File: src/rtl/sprite_compositor_if.sv
// Pixel/config bus between the video timing source and sprite_compositor.
// Carries per-frame config (frame_start, player_mode, layer_en, flash_en),
// the per-pixel stream (pix_valid, DrawX/DrawY, layer_hit, layer_pix, ground_pix)
// and the composited result (Red/Green/Blue, out_valid, overlap, blink_phase).
// master: the side driving pixels and config; slave: the compositor.
interface sprite_compositor_if #(
    parameter int unsigned NUM_LAYERS = 6
);
    logic                         frame_start;
    logic [1:0]                   player_mode;
    logic [NUM_LAYERS-1:0]        layer_en;
    logic [NUM_LAYERS-1:0]        flash_en;
    logic                         pix_valid;
    logic [9:0]                   DrawX;
    logic [9:0]                   DrawY;
    logic [NUM_LAYERS-1:0]        layer_hit;
    logic [24*NUM_LAYERS-1:0]     layer_pix;
    logic [23:0]                  ground_pix;
    logic [7:0]                   Red;
    logic [7:0]                   Green;
    logic [7:0]                   Blue;
    logic                         out_valid;
    logic                         overlap;
    logic                         blink_phase;

    modport master (
        output frame_start, player_mode, layer_en, flash_en,
        output pix_valid, DrawX, DrawY, layer_hit, layer_pix, ground_pix,
        input  Red, Green, Blue, out_valid, overlap, blink_phase
    );

    modport slave (
        input  frame_start, player_mode, layer_en, flash_en,
        input  pix_valid, DrawX, DrawY, layer_hit, layer_pix, ground_pix,
        output Red, Green, Blue, out_valid, overlap, blink_phase
    );
endinterface

File: src/rtl/sprite_compositor.sv
// Two-stage pipelined sprite compositor.
// Ports:
//   Clk      - pixel clock
//   Reset_n  - synchronous active-low reset
//   bus_io   - sprite_compositor_if.slave: config inputs, pixel stream inputs,
//              registered RGB/out_valid/overlap and the blink_phase state.
// Stage 1 resolves which layers are effectively visible (hit, enabled, not keyed,
// not blinked out); stage 2 picks the highest-priority colour and the overlap flag.
// Config and blink state only change on frame_start so a frame never tears.
module sprite_compositor #(
    parameter int unsigned           NUM_LAYERS   = 6,
    parameter logic [9:0]            GROUND_Y     = 10'd416,
    parameter logic [23:0]           KEY_COLOR    = 24'hFF00FF,
    parameter logic [23:0]           BG_COLOR     = 24'h000000,
    parameter logic [NUM_LAYERS-1:0] ONE_P_MASK   = {NUM_LAYERS{1'b1}} ^ NUM_LAYERS'(2),
    parameter int unsigned           FLASH_PERIOD = 8
) (
    input logic                Clk,
    input logic                Reset_n,
    sprite_compositor_if.slave bus_io
);
    localparam logic [7:0] FlashLast = 8'(FLASH_PERIOD - 1);

    // Config and blink state
    logic [NUM_LAYERS-1:0] cfg_en_q, cfg_en_d;
    logic [NUM_LAYERS-1:0] cfg_flash_q, cfg_flash_d;
    logic [7:0]            frame_cnt_q, frame_cnt_d;
    logic                  blink_q, blink_d;

    // Stage 1
    logic                      v1_q, v1_d;
    logic [NUM_LAYERS-1:0]     eff1_q, eff1_d;
    logic [24*NUM_LAYERS-1:0]  pix1_q, pix1_d;
    logic [23:0]               gpix1_q, gpix1_d;
    logic                      gnd1_q, gnd1_d;

    // Stage 2
    logic        v2_q, v2_d;
    logic [23:0] rgb2_q, rgb2_d;
    logic        ovl2_q, ovl2_d;
    logic [7:0]  hit_cnt;

    // Horizontal position does not affect compositing.
    logic unused_drawx;
    assign unused_drawx = ^bus_io.DrawX;

    always_comb begin
        cfg_en_d    = cfg_en_q;
        cfg_flash_d = cfg_flash_q;
        frame_cnt_d = frame_cnt_q;
        blink_d     = blink_q;
        if (bus_io.frame_start) begin
            cfg_en_d    = bus_io.layer_en &
                          ((bus_io.player_mode == 2'b10) ? {NUM_LAYERS{1'b1}} : ONE_P_MASK);
            cfg_flash_d = bus_io.flash_en;
            if (frame_cnt_q == FlashLast) begin
                frame_cnt_d = '0;
                blink_d     = ~blink_q;
            end else begin
                frame_cnt_d = frame_cnt_q + 8'd1;
            end
        end
    end

    // Stage 1 uses the registered (old) config, so a frame_start pixel sees old state.
    always_comb begin
        eff1_d = '0;
        for (int i = 0; i < int'(NUM_LAYERS); i++) begin
            eff1_d[i] = bus_io.layer_hit[i] & cfg_en_q[i] &
                        (bus_io.layer_pix[24*i +: 24] != KEY_COLOR) &
                        ~(cfg_flash_q[i] & blink_q);
        end
        v1_d    = bus_io.pix_valid;
        pix1_d  = bus_io.layer_pix;
        gpix1_d = bus_io.ground_pix;
        gnd1_d  = (bus_io.DrawY >= GROUND_Y);
    end

    always_comb begin
        rgb2_d  = gnd1_q ? gpix1_q : BG_COLOR;
        hit_cnt = '0;
        // Walk from lowest priority up so the lowest visible index wins.
        for (int i = int'(NUM_LAYERS) - 1; i >= 0; i--) begin
            if (eff1_q[i]) begin
                rgb2_d = pix1_q[24*i +: 24];
            end
        end
        for (int i = 0; i < int'(NUM_LAYERS); i++) begin
            hit_cnt = hit_cnt + 8'(eff1_q[i]);
        end
        ovl2_d = (hit_cnt >= 8'd2);
        v2_d   = v1_q;
        if (!v1_q) begin
            rgb2_d = '0;
            ovl2_d = 1'b0;
        end
    end

    always_ff @(posedge Clk) begin
        if (!Reset_n) begin
            cfg_en_q    <= ONE_P_MASK;
            cfg_flash_q <= '0;
            frame_cnt_q <= '0;
            blink_q     <= 1'b0;
            v1_q        <= 1'b0;
            eff1_q      <= '0;
            pix1_q      <= '0;
            gpix1_q     <= '0;
            gnd1_q      <= 1'b0;
            v2_q        <= 1'b0;
            rgb2_q      <= '0;
            ovl2_q      <= 1'b0;
        end else begin
            cfg_en_q    <= cfg_en_d;
            cfg_flash_q <= cfg_flash_d;
            frame_cnt_q <= frame_cnt_d;
            blink_q     <= blink_d;
            v1_q        <= v1_d;
            eff1_q      <= eff1_d;
            pix1_q      <= pix1_d;
            gpix1_q     <= gpix1_d;
            gnd1_q      <= gnd1_d;
            v2_q        <= v2_d;
            rgb2_q      <= rgb2_d;
            ovl2_q      <= ovl2_d;
        end
    end

    assign bus_io.Red         = rgb2_q[23:16];
    assign bus_io.Green       = rgb2_q[15:8];
    assign bus_io.Blue        = rgb2_q[7:0];
    assign bus_io.out_valid   = v2_q;
    assign bus_io.overlap     = ovl2_q;
    assign bus_io.blink_phase = blink_q;
endmodule
File: src/flat_wrapper.sv
// flat-port wrapper written by rule: the top's interface ports become plain ports
module sprite_compositor_flat 
#(
    parameter int unsigned           NUM_LAYERS   = 6,
    parameter logic [9:0]            GROUND_Y     = 10'd416,
    parameter logic [23:0]           KEY_COLOR    = 24'hFF00FF,
    parameter logic [23:0]           BG_COLOR     = 24'h000000,
    parameter logic [NUM_LAYERS-1:0] ONE_P_MASK   = {NUM_LAYERS{1'b1}} ^ NUM_LAYERS'(2),
    parameter int unsigned           FLASH_PERIOD = 8
)
  (Clk, Reset_n, bus_io_frame_start, bus_io_player_mode, bus_io_layer_en, bus_io_flash_en, bus_io_pix_valid, bus_io_DrawX, bus_io_DrawY, bus_io_layer_hit, bus_io_layer_pix, bus_io_ground_pix, bus_io_Red, bus_io_Green, bus_io_Blue, bus_io_out_valid, bus_io_overlap, bus_io_blink_phase);
  sprite_compositor_if #(.NUM_LAYERS(NUM_LAYERS)) bus_io_i ();
  input logic Clk;
  input logic Reset_n;
  input wire logic [$bits(bus_io_i.frame_start)-1:0] bus_io_frame_start;
  input wire logic [$bits(bus_io_i.player_mode)-1:0] bus_io_player_mode;
  input wire logic [$bits(bus_io_i.layer_en)-1:0] bus_io_layer_en;
  input wire logic [$bits(bus_io_i.flash_en)-1:0] bus_io_flash_en;
  input wire logic [$bits(bus_io_i.pix_valid)-1:0] bus_io_pix_valid;
  input wire logic [$bits(bus_io_i.DrawX)-1:0] bus_io_DrawX;
  input wire logic [$bits(bus_io_i.DrawY)-1:0] bus_io_DrawY;
  input wire logic [$bits(bus_io_i.layer_hit)-1:0] bus_io_layer_hit;
  input wire logic [$bits(bus_io_i.layer_pix)-1:0] bus_io_layer_pix;
  input wire logic [$bits(bus_io_i.ground_pix)-1:0] bus_io_ground_pix;
  output wire logic [$bits(bus_io_i.Red)-1:0] bus_io_Red;
  output wire logic [$bits(bus_io_i.Green)-1:0] bus_io_Green;
  output wire logic [$bits(bus_io_i.Blue)-1:0] bus_io_Blue;
  output wire logic [$bits(bus_io_i.out_valid)-1:0] bus_io_out_valid;
  output wire logic [$bits(bus_io_i.overlap)-1:0] bus_io_overlap;
  output wire logic [$bits(bus_io_i.blink_phase)-1:0] bus_io_blink_phase;
  assign bus_io_i.frame_start = bus_io_frame_start;
  assign bus_io_i.player_mode = bus_io_player_mode;
  assign bus_io_i.layer_en = bus_io_layer_en;
  assign bus_io_i.flash_en = bus_io_flash_en;
  assign bus_io_i.pix_valid = bus_io_pix_valid;
  assign bus_io_i.DrawX = bus_io_DrawX;
  assign bus_io_i.DrawY = bus_io_DrawY;
  assign bus_io_i.layer_hit = bus_io_layer_hit;
  assign bus_io_i.layer_pix = bus_io_layer_pix;
  assign bus_io_i.ground_pix = bus_io_ground_pix;
  assign bus_io_Red = bus_io_i.Red;
  assign bus_io_Green = bus_io_i.Green;
  assign bus_io_Blue = bus_io_i.Blue;
  assign bus_io_out_valid = bus_io_i.out_valid;
  assign bus_io_overlap = bus_io_i.overlap;
  assign bus_io_blink_phase = bus_io_i.blink_phase;
  sprite_compositor #(.NUM_LAYERS(NUM_LAYERS), .GROUND_Y(GROUND_Y), .KEY_COLOR(KEY_COLOR), .BG_COLOR(BG_COLOR), .ONE_P_MASK(ONE_P_MASK), .FLASH_PERIOD(FLASH_PERIOD)) u_core (.Clk(Clk), .Reset_n(Reset_n), .bus_io(bus_io_i));
endmodule
File: config.mk
export PLATFORM = asap7
export DESIGN_NAME = sprite_compositor_flat
export DESIGN_NICKNAME = d
export VERILOG_FILES = /design/src/rtl/sprite_compositor_if.sv /design/src/rtl/sprite_compositor.sv /design/src/flat_wrapper.sv
export SDC_FILE = /design/constraint.sdc
export NUM_CORES = 1
export LEC_CHECK = 0
export BUFFER_PORTS_ARGS = -buffer_cell BUFx4_ASAP7_75t_R
export CAP_MARGIN = 20
export CORE_MARGIN = 0.75
export CORE_UTILIZATION = 50
export CORNER = WC
export DETAILED_ROUTE_END_ITERATION = 10
export PLACE_DENSITY_LB_ADDON = 0.08
export RECOVER_POWER = 50
export SLEW_MARGIN = 20
export SYNTH_ARGS = -nofsm -noshare
export SYNTH_HDL_FRONTEND = slang
export SYNTH_SLANG_ARGS = --single-unit
File: constraint.sdc
# times in ps, capacitances in fF
create_clock -name Clk -period 301 [get_ports Clk]
set_input_delay 60.2 -clock Clk [delete_from_list [all_inputs] [get_ports Clk]]
set_output_delay 60.2 -clock Clk [all_outputs]
set_load 10 [all_outputs]
File: asap7_excerpts/config.mk
# Excerpt of asap7/config.mk
# A value set with ?= is a default, which the design's own settings replace.
export DONT_USE_CELLS          = *x1p*_ASAP7* *xp*_ASAP7*
export DONT_USE_CELLS          += SDF* ICG*
export PLACE_DENSITY ?= 0.60
export MIN_ROUTING_LAYER       ?= M2
export MIN_CLK_ROUTING_LAYER   ?= M4
export MAX_ROUTING_LAYER       ?= M7
File: asap7_excerpts/tech.lef
# Excerpt of asap7/lef/asap7_tech_1x_201209.lef
LAYER M1
  TYPE ROUTING ;
  DIRECTION VERTICAL ;
  PITCH 0.036 ;
  WIDTH 0.018 ;
END M1
LAYER M2
  TYPE ROUTING ;
  DIRECTION HORIZONTAL ;
  WIDTH 0.018 ;
  PITCH 0.045 0.036 ;
END M2
LAYER M3
  TYPE ROUTING ;
  DIRECTION VERTICAL ;
  PITCH 0.036 ;
  WIDTH 0.018 ;
END M3
LAYER M4
  TYPE ROUTING ;
  DIRECTION HORIZONTAL ;
  PITCH 0.048 ;
  WIDTH 0.024 ;
END M4
LAYER M5
  TYPE ROUTING ;
  DIRECTION VERTICAL ;
  PITCH 0.048 ;
  WIDTH 0.024 ;
END M5
LAYER M6
  TYPE ROUTING ;
  DIRECTION HORIZONTAL ;
  PITCH 0.064 ;
  WIDTH 0.032 ;
END M6
LAYER M7
  TYPE ROUTING ;
  DIRECTION VERTICAL ;
  PITCH 0.064 ;
  WIDTH 0.032 ;
  TYPE ROUTING ;
  DIRECTION VERTICAL ;
END M7
# Excerpt of asap7/lef/asap7sc7p5t_28_R_1x_220121a.lef
SITE asap7sc7p5t
  CLASS CORE ;
  SIZE 0.054 BY 0.270 ;
END asap7sc7p5t
File: asap7_excerpts/setRC.tcl
# Excerpt of asap7/setRC.tcl
# Resistance in kohm and capacitance in fF, per um of wire. Final timing uses extracted values instead.
set_layer_rc -layer M2 -resistance 4.62311E-02 -capacitance 1.84542E-01
set_layer_rc -layer M3 -resistance 3.63251E-02 -capacitance 1.53955E-01
set_layer_rc -layer M4 -resistance 2.03083E-02 -capacitance 1.89434E-01
set_layer_rc -layer M5 -resistance 1.93005E-02 -capacitance 1.71593E-01
set_layer_rc -layer M6 -resistance 1.18619E-02 -capacitance 1.76146E-01
set_layer_rc -layer M7 -resistance 1.25311E-02 -capacitance 1.47030E-01
set_wire_rc -signal -resistance 3.23151E-02 -capacitance 1.73323E-01
set_wire_rc -clock -resistance 5.13971E-02 -capacitance 1.44549E-01
File: asap7_excerpts/cells.lib
/* An excerpt, not the whole library; the values are those that the flow read. Cells: for some kinds
   of gate, the type with the most total area after synthesis (run 1). Some cells of the worst setup
   path after layout (run 1) are included. Delay tables are given for some arcs of that path, cut to
   the rows and columns near its slews and loads. All files have the units and conditions of the
   first. Everything else is left out. */
/* asap7/lib/NLDM/asap7sc7p5t_INVBUF_RVT_SS_nldm_220122.lib.gz */
library (asap7sc7p5t_INVBUF_RVT_SS_nldm_211120) {
  delay_model : table_lookup;
  capacitive_load_unit (1,ff);
  leakage_power_unit : "1pW";
  time_unit : "1ps";
  voltage_unit : "1V";
  nom_temperature : 100;
  nom_voltage : 0.63;
  operating_conditions (PVT_0P63V_100C) {
    process : 1;
    temperature : 100;
    voltage : 0.63;
  }
  lu_table_template (delay_template_7x7_x1) {
    variable_1 : input_net_transition;
    variable_2 : total_output_net_capacitance;
  }
  cell (BUFx2_ASAP7_75t_R) {
    area : 0.0729;
    leakage_power () {
      value : 1885.9;
    }
    pin (Y) {
      direction : output;
      function : "A";
      max_capacitance : 92.16;
    }
    pin (A) {
      direction : input;
      capacitance : 0.5065;
    }
  }
  cell (BUFx6f_ASAP7_75t_R) {
    area : 0.1458;
    pin (Y) {
      direction : output;
      function : "A";
      max_capacitance : 184.32;
      timing () {
        related_pin : "A";
        timing_sense : positive_unate;
        timing_type : combinational;
        cell_rise (delay_template_7x7_x1) {
          index_1 ("20, 40");
          index_2 ("5.76, 11.52");
          values ( \
            "29.8465, 36.5101", \
            "36.4116, 43.1712" \
          );
        }
      }
    }
    pin (A) {
      direction : input;
      capacitance : 1.11924;
    }
  }
  cell (INVx1_ASAP7_75t_R) {
    area : 0.04374;
    leakage_power () {
      value : 707.158;
    }
    pin (Y) {
      direction : output;
      function : "!A";
      max_capacitance : 46.08;
    }
    pin (A) {
      direction : input;
      capacitance : 0.578766;
    }
  }
  cell (INVx2_ASAP7_75t_R) {
    area : 0.05832;
    pin (Y) {
      direction : output;
      function : "!A";
      max_capacitance : 92.16;
      timing () {
        related_pin : "A";
        timing_sense : negative_unate;
        timing_type : combinational;
        cell_rise (delay_template_7x7_x1) {
          index_1 ("20, 40, 80");
          index_2 ("1.44, 2.88");
          values ( \
            "14.43, 19.3887", \
            "19.1038, 26.0429", \
            "25.2373, 34.8508" \
          );
        }
      }
    }
    pin (A) {
      direction : input;
      capacitance : 1.10936;
    }
  }
}
/* asap7/lib/NLDM/asap7sc7p5t_OA_RVT_SS_nldm_211120.lib.gz */
library (asap7sc7p5t_OA_RVT_SS_nldm_211120) {
  cell (OA21x2_ASAP7_75t_R) {
    area : 0.10206;
    leakage_power () {
      value : 2495.68;
    }
    pin (Y) {
      direction : output;
      function : "(A1 * B) + (A2 * B)";
      max_capacitance : 92.16;
    }
    pin (A1) {
      direction : input;
      capacitance : 0.513005;
    }
    pin (A2) {
      direction : input;
      capacitance : 0.542924;
    }
    pin (B) {
      direction : input;
      capacitance : 0.531608;
    }
  }
}
/* asap7/lib/NLDM/asap7sc7p5t_SEQ_RVT_SS_nldm_220123.lib */
library (asap7sc7p5t_SEQ_RVT_SS_nldm_220123) {
  lu_table_template (delay_template_7x7) {
    variable_1 : input_net_transition;
    variable_2 : total_output_net_capacitance;
  }
  cell (DFFHQNx1_ASAP7_75t_R) {
    area : 0.2916;
    leakage_power () {
      value : 3148.24;
    }
    pin (QN) {
      direction : output;
      function : "IQN";
      max_capacitance : 46.08;
    }
    pin (CLK) {
      direction : input;
      capacitance : 0.446638;
    }
    pin (D) {
      direction : input;
      capacitance : 0.524726;
    }
    ff (IQN,IQNN) {
      clocked_on : "CLK";
      next_state : "!D";
    }
  }
  cell (DFFHQNx2_ASAP7_75t_R) {
    area : 0.30618;
    pin (QN) {
      direction : output;
      function : "IQN";
      max_capacitance : 92.16;
      timing () {
        related_pin : "CLK";
        timing_sense : non_unate;
        timing_type : rising_edge;
        cell_fall (delay_template_7x7) {
          index_1 ("10, 20, 40, 80");
          index_2 ("1.44, 2.88, 5.76, 11.52");
          values ( \
            "89.4585, 98.9189, 113.782, 134.878", \
            "92.9976, 102.521, 117.31, 138.436", \
            "99.9071, 109.42, 124.205, 145.336", \
            "110.589, 120.094, 134.878, 156.01" \
          );
        }
      }
    }
    pin (CLK) {
      direction : input;
      capacitance : 0.44817;
    }
    pin (D) {
      direction : input;
      capacitance : 0.52508;
    }
    ff (IQN,IQNN) {
      clocked_on : "CLK";
      next_state : "!D";
    }
  }
}
/* asap7/lib/NLDM/asap7sc7p5t_SIMPLE_RVT_SS_nldm_211120.lib.gz */
library (asap7sc7p5t_SIMPLE_RVT_SS_nldm_211120) {
  cell (AND2x2_ASAP7_75t_R) {
    area : 0.08748;
    leakage_power () {
      value : 2258.46;
    }
    pin (Y) {
      direction : output;
      function : "(A * B)";
      max_capacitance : 92.16;
    }
    pin (A) {
      direction : input;
      capacitance : 0.447496;
    }
    pin (B) {
      direction : input;
      capacitance : 0.490388;
    }
  }
}
# Word level (Yosys, flattened, before mapping)
# Cells that the tools add are included.
# totals
ff_bits	223
output_inout_bits	27
wordCells	71
# classes
n_addsub	6
bitwise_logic	32
eq_ne	8
order_cmp	2
reduce_logical	2
mux	9
# ops
op	n
$mux 24	7
$ne 24x24->1 const B	6
$add 8x1->8	4
$and 1x1->1	24
$ge 10x9->1 const B	1
$add 8x1->8 const B	1
$eq 8x3->1 const B	1
$ge 8x2->1 const B	1
$mux 8	1
$not 1->1	7
$and 6x6->6	1
$reduce_and 2->1	2
$add 1x1->2	1
$eq 2x2->1 const B	1
$mux 2	1

# Depth between registers and ports, before layout
# Gate-level depths: netlist (run 1).
# logic_depth
depth_word	7
ltp_mapped	6

# Worst setup path before layout (run 1)
# OpenSTA, ideal clock, no wires.
# synth_path
path_kind	register -> register
from	register u_core.frame_cnt_q[3]
to	register u_core.frame_cnt_q[6]
setup_ps	26.8
path_stages_with_launch	6
slack_ps	-40.6
synth_period_minus_slack_ps	341.6
t_arrival_ps	314.7
cell_sequence	DFFHQNx1 OR2x2 OR5x1 OAI21x1 OA211x2 BUFx6f
# synth_between
elab_chain_len	2
elab_cells_between_ends	3
cone_classes	add/sub (1); eq/ne (1); mux (1)
# synth_lines
item	line	rtl
from (decl)	sprite_compositor.sv:27	logic [7:0] frame_cnt_q, frame_cnt_d;
from (signal assigned)	sprite_compositor.sv:116	frame_cnt_q <= frame_cnt_d;
$add 8x1->8 or $eq 8x3->1 (tied branches)	sprite_compositor.sv:60, sprite_compositor.sv:56	
$mux 8 *	sprite_compositor.sv:56	if (frame_cnt_q == FlashLast) begin
# Mark *: on every way between the ends. The rest lies on a longest branch, timed or not.
# A chain may end at the register's enable or synchronous reset.

# Worst setup path after layout (run 1)
# layout_path
from	register u_core.blink_q (netlist: u_core.bus_io.blink_phase)
to	output bus_io_blink_phase
# layout_rtl
item	line	rtl
from (decl)	sprite_compositor.sv:28	logic blink_q, blink_d;
from (signal assigned)	sprite_compositor.sv:117	blink_q <= blink_d;
to (decl)	flat_wrapper.sv:30	output wire logic [$bits(bus_io_i.blink_phase)-1:0] bus_io_blink_phase;
# No word-level cell between the ends.

# Use of the excerpt's cells after synthesis (run 1)
# synth_cell_usage
lib_cell	n	area_um2
DFFHQNx1	223	65.027
AND2x2	172	15.047
OA21x2	98	10.002
INVx1	130	5.686
BUFx2	51	3.718
BUFx6f	8	1.166
other types (21)	313	32.368
total	995	133.013

# Worst setup path after layout (run 1), arc by arc
# Extracted parasitics: loads include the wires, and delays are computed at the effective capacitance, not at the whole load.
# layout_path_start
path_kind	register -> output
launch_clk_at_ps	141.3
# layout_path_arcs
lib_cell	pins	edge_in_out	wire_delay_in_ps	input_transition_ps	output_load_fF	arc_delay_ps	out_arrival_ps
DFFHQNx2	CLK -> QN	rise -> fall	0.0	23.7	2.91	103.8	245.0
INVx2	A -> Y	fall -> rise	0.6	49.1	1.42	20.3	266.0
BUFx6f	A -> Y	rise -> rise	0.2	23.8	10.15	35.8	302.0
# layout_path_end
t_arrival_ps	302.7
t_required_ps	240.8
slack_ps	-61.9

==> results.py, run 1 <==
metrics = {
    "outcome": {
        "status": "finished, violations left",
        "violations": "setup timing",
    },
    "logic_synthesis": {
        "synthesis.nets": 1208,
        "synthAdderAreaFrac_pct": 0.153,
        "avgSynthCellArea_sq_um": 0.134,
        "yosys.area_share.simple_pct": 20.7,
        "syn-cell-area_sq_um": 133,
        "synth_compound_area_share_pct": 20.7,
        "synth_comb_area_leader": "simple AND/OR/NAND/NOR gates",
        "ys_types": 27,
        "syn-instance-count": 995,
        "synth_seq_cells": 223,
        "synth_xor_area_share_pct": 0.362,
        "ys_seq_area_share_pct": 48.9,
        "yosys_warnings": 1,
    },
    "sta": {
        "slew_headroom_pct": 2.66,
        "rsz0062_at_grt": "true",
        "drv_slew": 0,
        "max_freq_mhz": 2760,
        "finalHoldViolCount": 0,
        "finalCritPeriodShare_pct": 121,
        "clock_skew_ps": 10.2,
        "fin_crit_ps": 363,
        "setup_viol": 52,
        "setup_ws_ps": -61.9,
        "worstMarginPinSlew_ps": 311,
    },
    "floorplan": {
        "die-area_sq_um": 317,
        "rows": 60,
        "io_pins": 239,
        "core_sq_um": 263,
        "dieHeight_um": 17.8,
        "initial_core_util_pct": 50.5,
        "die_w_um": 17.8,
    },
    "drt": {
        "wl_m2_mm": 1.18,
        "post_drt_wl_per_cell_um": 1.84,
        "routed-wl-m4_um": 274,
        "drt_pass1_iterations": 4,
        "wl_m3_mm": 1.67,
        "viasPerCell": 6.09,
        "post-route-drc-count": 0,
        "routed_wl_mm": 3.23,
        "drt_iter0_markers": 126,
        "antenna_left": 0,
        "vias": 10661,
    },
    "finish": {
        "post-route-util_pct": 74.6,
        "area_growth_pct": 47.7,
        "final_cells": 1751,
        "drive_gt1_share_pct": 65.6,
        "final_common_cell": "BUFx2",
        "final_cell_mix": "BUFx2 (413), DFFHQNx1 (215), BUFx4 (198)",
        "final_area_sq_um": 196,
        "num_antenna_cells": 0,
        "fin_nets": 1825,
    },
    "power": {
        "power.leakage_nw": 2690,
        "power_switching_w": 0.000371,
        "share_seq_of_total_power_pct": 44.7,
        "power_density_nw_per_um2": 8340,
        "clkPwrFrac_pct": 36.2,
        "pwr-share-comb_pct": 19.1,
        "p_sw_share_pct": 22.7,
        "ir_drop_mv": 7.52,
        "p_int_w": 0.00126,
        "total_power_w": 0.00164,
    },
    "global_route": {
        "top_usage_layer": "M2",
        "grt.overflow.total": 0,
        "grt_first_pass_wirelength_mm": 4.75,
        "grt_max_degree": 65,
        "grt_use_m3_pct": 25.1,
        "grt_pass1_vias": 10126,
        "grtUsageTotal_pct": 11.5,
        "grtUsagem2_pct": 25.2,
        "use_m4_pct": 3.15,
    },
    "placement": {
        "hpwl_mm": 2.18,
        "place_congestion": 0.568,
        "placed_cells": 1311,
        "dpl_cell_area_sq_um": 158,
        "port_buffers": 223,
    },
    "cts": {
        "insertion_delay_ps": 141,
        "clk_path_buf_depth": 3,
        "clkSlewWorstSetupHoldPaths_ps": 24,
        "clkSinkCount": 223,
        "numCtsBuffers": 27,
        "clockRootBuffer": "BUFx4",
        "h-tree-depth": 1,
        "cts_tree": "built",
    },
    "setup_path": {
        "worstSetupPathType": "flip-flop to output port",
        "arrival_ps": 303,
        "end_kind": "output port",
        "worstPathRequired_ps": 241,
        "crit_fanout": 2,
        "reg2reg_depth": 5,
        "start_kind": "flip-flop",
    },
    "hold_path": {
        "min_path_type": "primary input to flip-flop",
        "hold_path_depth": 5,
    },
    "flow_run": {
        "max_cap_viol_count": 0,
    },
}
routing by layer:
metal,vias up,part of all wire (%)
M1,4426,-
M2,5532,36
M3,544,52
M4,157,8.5
M5,2,3.5
M6,0,0
M7,-,0
sequential cells by signal (all words and copies together), names as in the netlist:
signal,flops
u_core.pix1_q,144
u_core.bus_io.overlap,1
u_core.cfg_flash_q,6
u_core.v1_q,1
u_core.rgb2_q,24
u_core.gnd1_q,1
u_core.bus_io.blink_phase,1
u_core.cfg_en_q,6
u_core.frame_cnt_q,8
u_core.eff1_q,6
u_core.gpix1_q,24
u_core.bus_io.out_valid,1
path summary, 6_finish.rpt:
| kind | start | to | slack (ps) |
|---|---|---|---|
| worst min register to register | u_core.cfg_en_q[0] | u_core.cfg_en_q[0] | 95 |
| worst max-delay path | u_core.bus_io.blink_phase | bus_io_blink_phase | -62 |
| worst max register to register | u_core.eff1_q[0] | u_core.bus_io.overlap | -52 |
| worst min-delay path | bus_io_frame_start | u_core.cfg_en_q[0] | 11 |
cells by family after synthesis:
logic type               Yosys count
AO/OA/AOI/OAI                    254
adder cells (fa/ha/maj)            1
flip-flops                       223
XOR/XNOR                           3
buffers and inverters            207
AND/OR/NAND/NOR                  307
power groups by stage:
| stage | sequential (W) | clock, W | combinational [W] |
|---|---|---|---|
| 2_1_floorplan | 0.000751 | 0 | 0.000157 |
| 3_3_place_gp | 0.000753 | 0 | 0.000235 |
| 3_5_place_dp | 0.000753 | 0 | 0.000236 |
| 4_1_cts | 0.000733 | 0.000596 | 0.000292 |
| 5_1_grt | 0.000734 | 0.000621 | 0.000327 |
| 6_report | 0.000733 | 0.000592 | 0.000313 |
synthesized netlist by cell type:
library cell	instances	area share [%]
XOR2x2	1	0.12
OR2x2	25	1.6
INVx1	130	4.3
DFFHQNx1	223	49
BUFx5	1	0.088
BUFx6f	8	0.88
AO22x1	1	0.099
AOI21x1	2	0.18
BUFx4f	5	0.44
INVx5	1	0.077
OR4x1	19	1.5
OR5x1	2	0.18
NAND2x1	30	2.0
NOR2x1	25	1.6
AND4x1	18	1.4
AO21x1	25	1.6
AND2x2	172	11
AND3x1	6	0.39
AND5x1	1	0.088
OAI21x1	83	7.3
BUFx2	51	2.8
XNOR2x2	2	0.24
BUFx3	11	0.72
OA21x2	98	7.5
OR3x1	9	0.59
FAx1	1	0.15
OA211x2	45	3.9
cell type report:
cell class	count	area [sq um]
clock buffer	48	7.32
multi-input combinational	566	55.9
tap	120	3.50
fill	1188	66.8
inverter	131	5.88
sequential	223	65.2
timing repair buffer	663	58.7
worst max-delay path, cell delays in order (launching register included):
cell	delay, ps
DFFHQNx2	104
INVx2	20
BUFx6f	36
through the flow:
step	setup WS (ps)	TNS, ps	hold slack (ps)
after floorplan	-27.9	-378	68.0
after CTS	-66.1	-1982	-40.7
final	-61.9	-1906	10.6
after global routing	-75.3	-2487	3.15
after global placement	-42.8	-900	94.0
after detailed placement	-43.4	-943	94.9
timing repair:
action                                 CTS  global route
pin swaps                               26             7
gates cloned                             3             0
endpoints found under the hold margin  183            55
resized for setup                       79             6
setup endpoints to repair               52            53
hold buffers                           274           112
setup buffers                            3             0
No activity file was read; power rests on OpenSTA's default activity.
==> run 2, diff against run 1 <==
==> constraint.sdc (replaced) <==
# times in ps, capacitances in fF
create_clock -name Clk -period 301 [get_ports Clk]
set_input_delay 15.05 -clock Clk [delete_from_list [all_inputs] [get_ports Clk]]
set_output_delay 15.05 -clock Clk [all_outputs]
set_load 10 [all_outputs]
==> results.py, run 2 (synthesized netlist as in run 1, its figures left out) <==
metrics = {
    "cts": {
        "clockRootBuffer": "BUFx4",
        "clkSlewWorstSetupHoldPaths_ps": 25,
        "insertion_delay_ps": 146,
        "clkSinkCount": 223,
        "h-tree-depth": 1,
        "cts_tree": "built",
        "clk_path_buf_depth": 3,
        "numCtsBuffers": 27,
    },
    "global_route": {
        "grtUsageTotal_pct": 11.6,
        "grt_first_pass_wirelength_mm": 4.75,
        "grt_pass1_vias": 10054,
        "grt.overflow.total": 0,
        "grt_max_degree": 94,
    },
    "power": {
        "p_sw_share_pct": 23.5,
        "share_seq_of_total_power_pct": 44.1,
        "p_int_w": 0.00127,
        "clkPwrFrac_pct": 34.9,
        "power_switching_w": 0.000391,
        "power.leakage_nw": 2940,
        "power_density_nw_per_um2": 7880,
        "ir_drop_mv": 5.95,
        "pwr-share-comb_pct": 21.0,
        "total_power_w": 0.00166,
    },
    "floorplan": {
        "io_pins": 239,
        "die-area_sq_um": 317,
        "initial_core_util_pct": 50.5,
        "die_w_um": 17.8,
        "rows": 60,
        "core_sq_um": 263,
        "dieHeight_um": 17.8,
    },
    "flow_run": {
        "max_cap_viol_count": 0,
    },
    "finish": {
        "top_regs": "u_core.pix1_q: 144 flops, u_core.gpix1_q: 24 flops, u_core.rgb2_q: 24 flops",
        "final_cells": 1960,
        "num_antenna_cells": 0,
        "final_common_cell": "BUFx2",
        "post-route-util_pct": 80.2,
        "largest_reg_flops": 144,
        "final_area_sq_um": 211,
        "final_cell_mix": "BUFx2 (624), DFFHQNx1 (215), BUFx4 (199)",
        "drive_gt1_share_pct": 69.5,
        "top_register": "u_core.pix1_q",
        "fin_nets": 2032,
        "area_growth_pct": 58.7,
    },
    "setup_path": {
        "arrival_ps": 454,
        "worstPathRequired_ps": 419,
        "end_kind": "flip-flop",
        "start_kind": "flip-flop",
        "crit_fanout": 8,
        "worstSetupPathType": "flip-flop to flip-flop",
    },
    "placement": {
        "dpl_cell_area_sq_um": 158,
        "hpwl_mm": 2.18,
        "place_congestion": 0.560,
        "placed_cells": 1306,
        "port_buffers": 223,
    },
    "sta": {
        "finalCritPeriodShare_pct": 112,
        "drv_slew": 0,
        "setup_ws_ps": -34.7,
        "whs_ps": -30.3,
        "worstMarginPinSlew_ps": 316,
        "slew_headroom_pct": 1.33,
        "max_freq_mhz": 2980,
        "clock_skew_ps": 13.8,
        "setup_viol": 32,
        "rsz0062_at_grt": "true",
        "finalHoldViolCount": 139,
        "fin_crit_ps": 336,
    },
    "drt": {
        "routed_wl_mm": 3.65,
        "antenna_left": 0,
        "routed-wl-m4_um": 313,
        "vias": 11841,
        "post_drt_wl_per_cell_um": 1.86,
        "wl_m2_mm": 1.25,
        "wl_m3_mm": 1.95,
        "post-route-drc-count": 0,
        "drt_iter0_markers": 199,
        "drt_pass1_iterations": 3,
        "viasPerCell": 6.04,
    },
    "outcome": {
        "violations": "hold timing, setup timing",
        "status": "finished, violations left",
    },
    "hold_path": {
        "min_path_type": "primary input to flip-flop",
    },
}
-- run 2: final cells by class --
cell class                      count  area, sq um
Inverter                          131         5.86
Clock buffer                       48         6.95
Sequential cell                   223         65.2
Tap cell                          120         3.50
Multi-Input combinational cell    565         55.7
Timing Repair Buffer              871         73.7
Fill cell                        1111         52.2
Clock inverter                      2        0.146
-- run 2: worst paths after layout --
kind | from | endpoint | cells past startpoint | slack, ps
worst max-delay path | u_core.eff1_q[4] | u_core.rgb2_q[8] | 5 | -35
worst min-delay path | bus_io_player_mode[1] | u_core.cfg_en_q[1] | 4 | -30
worst max register to register | u_core.eff1_q[4] | u_core.rgb2_q[8] | 5 | -35
worst min register to register | u_core.frame_cnt_q[7] | u_core.frame_cnt_q[7] | 2 | 105
-- run 2: critical path, cell delays in order (launching register included) --
cell and delay [ps]:
DFFHQNx3 136, BUFx6f 51, OAI21x1 14, AO21x1 29, OA211x2 43, OA21x2 32
-- run 2: per-stage QoR --
stage / worst slack, ps / setup TNS [ps]
2_1_floorplan: -27.9 / -378
3_3_place_gp: -36.8 / -897
3_5_place_dp: -38.7 / -942
4_1_cts: -34.3 / -788
5_1_grt: -48.0 / -1264
6_report: -34.7 / -847
-- run 2: per-layer routing --
layer | track usage [%] | share of wire [%]
M7 | 0 | 0
M6 | 0 | 0
M5 | 2.81 | 3.6
M4 | 3.05 | 8.6
M3 | 25.2 | 54
M2 | 25.0 | 34
-- run 2: timing repair --
item | 4_1_cts | 5_1_grt
pin swaps | 2 | 14
gates resized for setup | 68 | 11
hold endpoints to repair | 203 | 197
gates cloned | 0 | 1
setup buffers | 2 | 1
hold buffers | 273 | 327
endpoints found under the setup margin | 52 | 52
-- run 2: power by group through the flow --
stage | combinational [W] | sequential (W) | clock [W]
6_report | 0.000349 | 0.000734 | 0.000581
4_1_cts | 0.000285 | 0.000733 | 0.000577
5_1_grt | 0.000363 | 0.000735 | 0.000604
2_1_floorplan | 0.000157 | 0.000751 | 0
3_3_place_gp | 0.000234 | 0.000754 | 0
3_5_place_dp | 0.000235 | 0.000754 | 0
==> run 3, diff against run 2 <==
ABC_AREA = 1   (was not set)
CORE_UTILIZATION = 49   (was 50)
SLEW_MARGIN = 5   (was 20)
==> results.py, run 3 <==
metrics = {
    "outcome": {
        "status": "finished, violations left",
        "violations": "hold timing, setup timing",
    },
    "setup_path": {
        "end_kind": "flip-flop",
        "worstPathRequired_ps": 414,
        "worstSetupPathType": "flip-flop to flip-flop",
        "crit_fanout": 11,
        "reg2reg_depth": 6,
        "start_kind": "flip-flop",
        "r2r_start": "u_core.eff1_q[5]",
        "arrival_ps": 438,
        "reg2reg_to": "u_core.rgb2_q[10]",
        "rrSetupSlack_ps": -24,
    },
    "hold_path": {
        "holdPathEnd": "u_core.cfg_en_q[3]",
        "min_path_type": "primary input to flip-flop",
        "hold_start": "bus_io_layer_en[3]",
        "hold_path_depth": 3,
    },
    "drt": {
        "drt_iter0_markers": 148,
        "routed_wl_mm": 3.51,
        "post_drt_wl_per_cell_um": 1.94,
        "post-route-drc-count": 0,
        "drt_pass1_iterations": 3,
        "vias": 11212,
        "viasPerCell": 6.18,
        "antenna_left": 0,
    },
    "finish": {
        "top_regs": "u_core.pix1_q: 144 flops, u_core.gpix1_q: 24 flops, u_core.rgb2_q: 24 flops",
        "fill_cells": 1059,
        "final_cell_mix": "BUFx2 (578), DFFHQNx1 (221), BUFx4 (198)",
        "drive_gt1_share_pct": 65.9,
        "fin_nets": 1893,
        "final_common_cell": "BUFx2",
        "top_register": "u_core.pix1_q",
        "area_growth_pct": 58.1,
        "post-route-util_pct": 78.5,
        "num_antenna_cells": 0,
        "final_area_sq_um": 201,
        "largest_reg_flops": 144,
    },
    "placement": {
        "port_buffers": 223,
        "dpl_cell_area_sq_um": 153,
        "place_congestion": 0.556,
        "hpwl_mm": 2.18,
    },
    "logic_synthesis": {
        "synth_comb_area_leader": "compound AO/OA/AOI/OAI gates",
        "synth_xor_area_share_pct": 0.126,
        "ys.flop_type": "DFFHQNx1",
        "synth_top_area_share_pct": 51.1,
        "syn-instance-count": 894,
        "synth_seq_cells": 223,
        "synthAdderAreaFrac_pct": 0.160,
        "avgSynthCellArea_sq_um": 0.142,
        "synthTopCellsByCount": "DFFHQNx1 (223), AND2x2 (171), INVx1 (114)",
        "synthTopCellsByArea": "DFFHQNx1 (51%), AND2x2 (12%), OAI21x1 (5.0%), OA21x2 (4.2%), INVx1 (3.9%)",
        "ys_seq_area_share_pct": 51.1,
        "syn-cell-area_sq_um": 127,
        "yosysMostFrequentCell": "DFFHQNx1",
        "synth_top_cell_by_area": "DFFHQNx1",
        "ys_types": 30,
        "synthesis.nets": 1107,
        "synthArstFlopShare_pct": 0,
        "synth_compound_area_share_pct": 20.6,
        "yosys_warnings": 1,
        "yosys.area_share.simple_pct": 20.1,
    },
    "global_route": {
        "grt_pass1_vias": 9236,
        "grtUsageTotal_pct": 11.8,
        "grt_first_pass_wirelength_mm": 4.63,
        "grt.overflow.total": 0,
        "grt_max_degree": 62,
    },
    "cts": {
        "clkSinkCount": 223,
        "clk_path_buf_depth": 3,
        "cts_tree": "built",
        "clockRootBuffer": "BUFx4",
        "clkSlewWorstSetupHoldPaths_ps": 24,
        "h-tree-depth": 1,
        "insertion_delay_ps": 140,
        "numCtsBuffers": 27,
    },
    "floorplan": {
        "die-area_sq_um": 310,
        "io_pins": 239,
        "die_w_um": 17.6,
        "rows": 59,
        "initial_core_util_pct": 49.7,
        "dieHeight_um": 17.6,
        "core_sq_um": 256,
    },
    "power": {
        "power.leakage_nw": 2680,
        "ir_drop_mv": 5.54,
        "power_density_nw_per_um2": 7820,
    },
    "sta": {
        "drv_slew": 0,
        "whs_ps": -48.5,
        "slew_headroom_pct": 41.1,
        "max_freq_mhz": 3080,
        "clock_skew_ps": 10.7,
        "setup_ws_ps": -23.6,
        "fin_crit_ps": 325,
        "finalHoldViolCount": 109,
        "worstMarginPinSlew_ps": 189,
        "rsz0062_at_grt": "true",
        "finalCritPeriodShare_pct": 108,
        "setup_viol": 28,
    },
    "flow_run": {
        "max_cap_viol_count": 0,
    },
}
-- run 3: how the worst max path moves through the flow --
stage | startpoint | slack [ps] | endpoint
detailed placement | u_core.eff1_q[2] | -25 | u_core.rgb2_q[10]
global placement | u_core.eff1_q[2] | -20 | u_core.rgb2_q[10]
CTS | u_core.eff1_q[0] | -19 | u_core.bus_io.overlap
global route | u_core.eff1_q[5] | -31 | u_core.rgb2_q[19]
finish | u_core.eff1_q[5] | -24 | u_core.rgb2_q[10]
floorplan | u_core.eff1_q[5] | -15 | u_core.rgb2_q[14]
-- run 3: critical path: stages, from the launching register on --
cell and delay (ps):
DFFHQNx1 93, INVx2 29, BUFx6f 38, OR3x1 48, AOI221x1 40, OAI21x1 25, AOI21x1 19
-- run 3: area by class of cell --
cell class | count | area [sq um] | share of cell area, %
Timing Repair Buffer | 816 | 68.6 | 34.1
Sequential cell | 223 | 65.1 | 32.3
Multi-Input combinational cell | 491 | 52.4 | 26.0
Clock buffer | 43 | 6.07 | 3.01
Inverter | 121 | 5.58 | 2.77
Tap cell | 118 | 3.44 | 1.71
Clock inverter | 1 | 0.102 | 0.0507
-- run 3: cell families (layout without fill, tap and decap cells) --
family | Yosys count | count (layout)
adders and majority gates | 1 | 1
buffers and inverters | 180 | 981
xor gates and xnor gates | 1 | 1
DFF | 223 | 223
AOI/OAI and AO/OA | 211 | 211
and+or+nand+nor | 278 | 278
-- run 3: per-stage QoR --
stage               total power, W  TNS [ps]  hold slack (ps)  instances  worst slack, ps
detailed placement        0.000971      -541             63.0       1208            -24.5
global placement          0.000970      -429             62.9       1208            -19.5
finish                     0.00157      -371            -48.5       1813            -23.6
global route               0.00161      -796            -58.6       1813            -30.8
CTS                        0.00152      -187            -85.3       1508            -18.7
floorplan                 0.000888      -296             24.7        894            -14.8
-- run 3: power breakdown --
group	switching, W	internal [W]
Sequential	0.0000136	0.000717
Combinational	0.000128	0.000193
Clock	0.000230	0.000289
Total	0.000372	0.00120
-- run 3: routing by layer --
metal | wire length [um] | up-vias | share of wire, % | global-route usage [%]
M1 | - | 4502 | - | -
M2 | 1280 | 5893 | 36 | 28.0
M3 | 1810 | 662 | 51 | 23.8
M4 | 301 | 151 | 8.6 | 2.95
M5 | 122 | 2 | 3.5 | 3.07
M6 | 0 | 2 | 0 | 0
M7 | 4 | - | 0.11 | 0
-- run 3: what timing repair did --
item,4_1_cts,5_1_grt
hold buffers,252,304
gates resized for setup,46,23
endpoints found under the hold margin,198,198
setup endpoints to repair,53,57
setup buffers,3,0
cloned,1,1
pin swaps,1,26
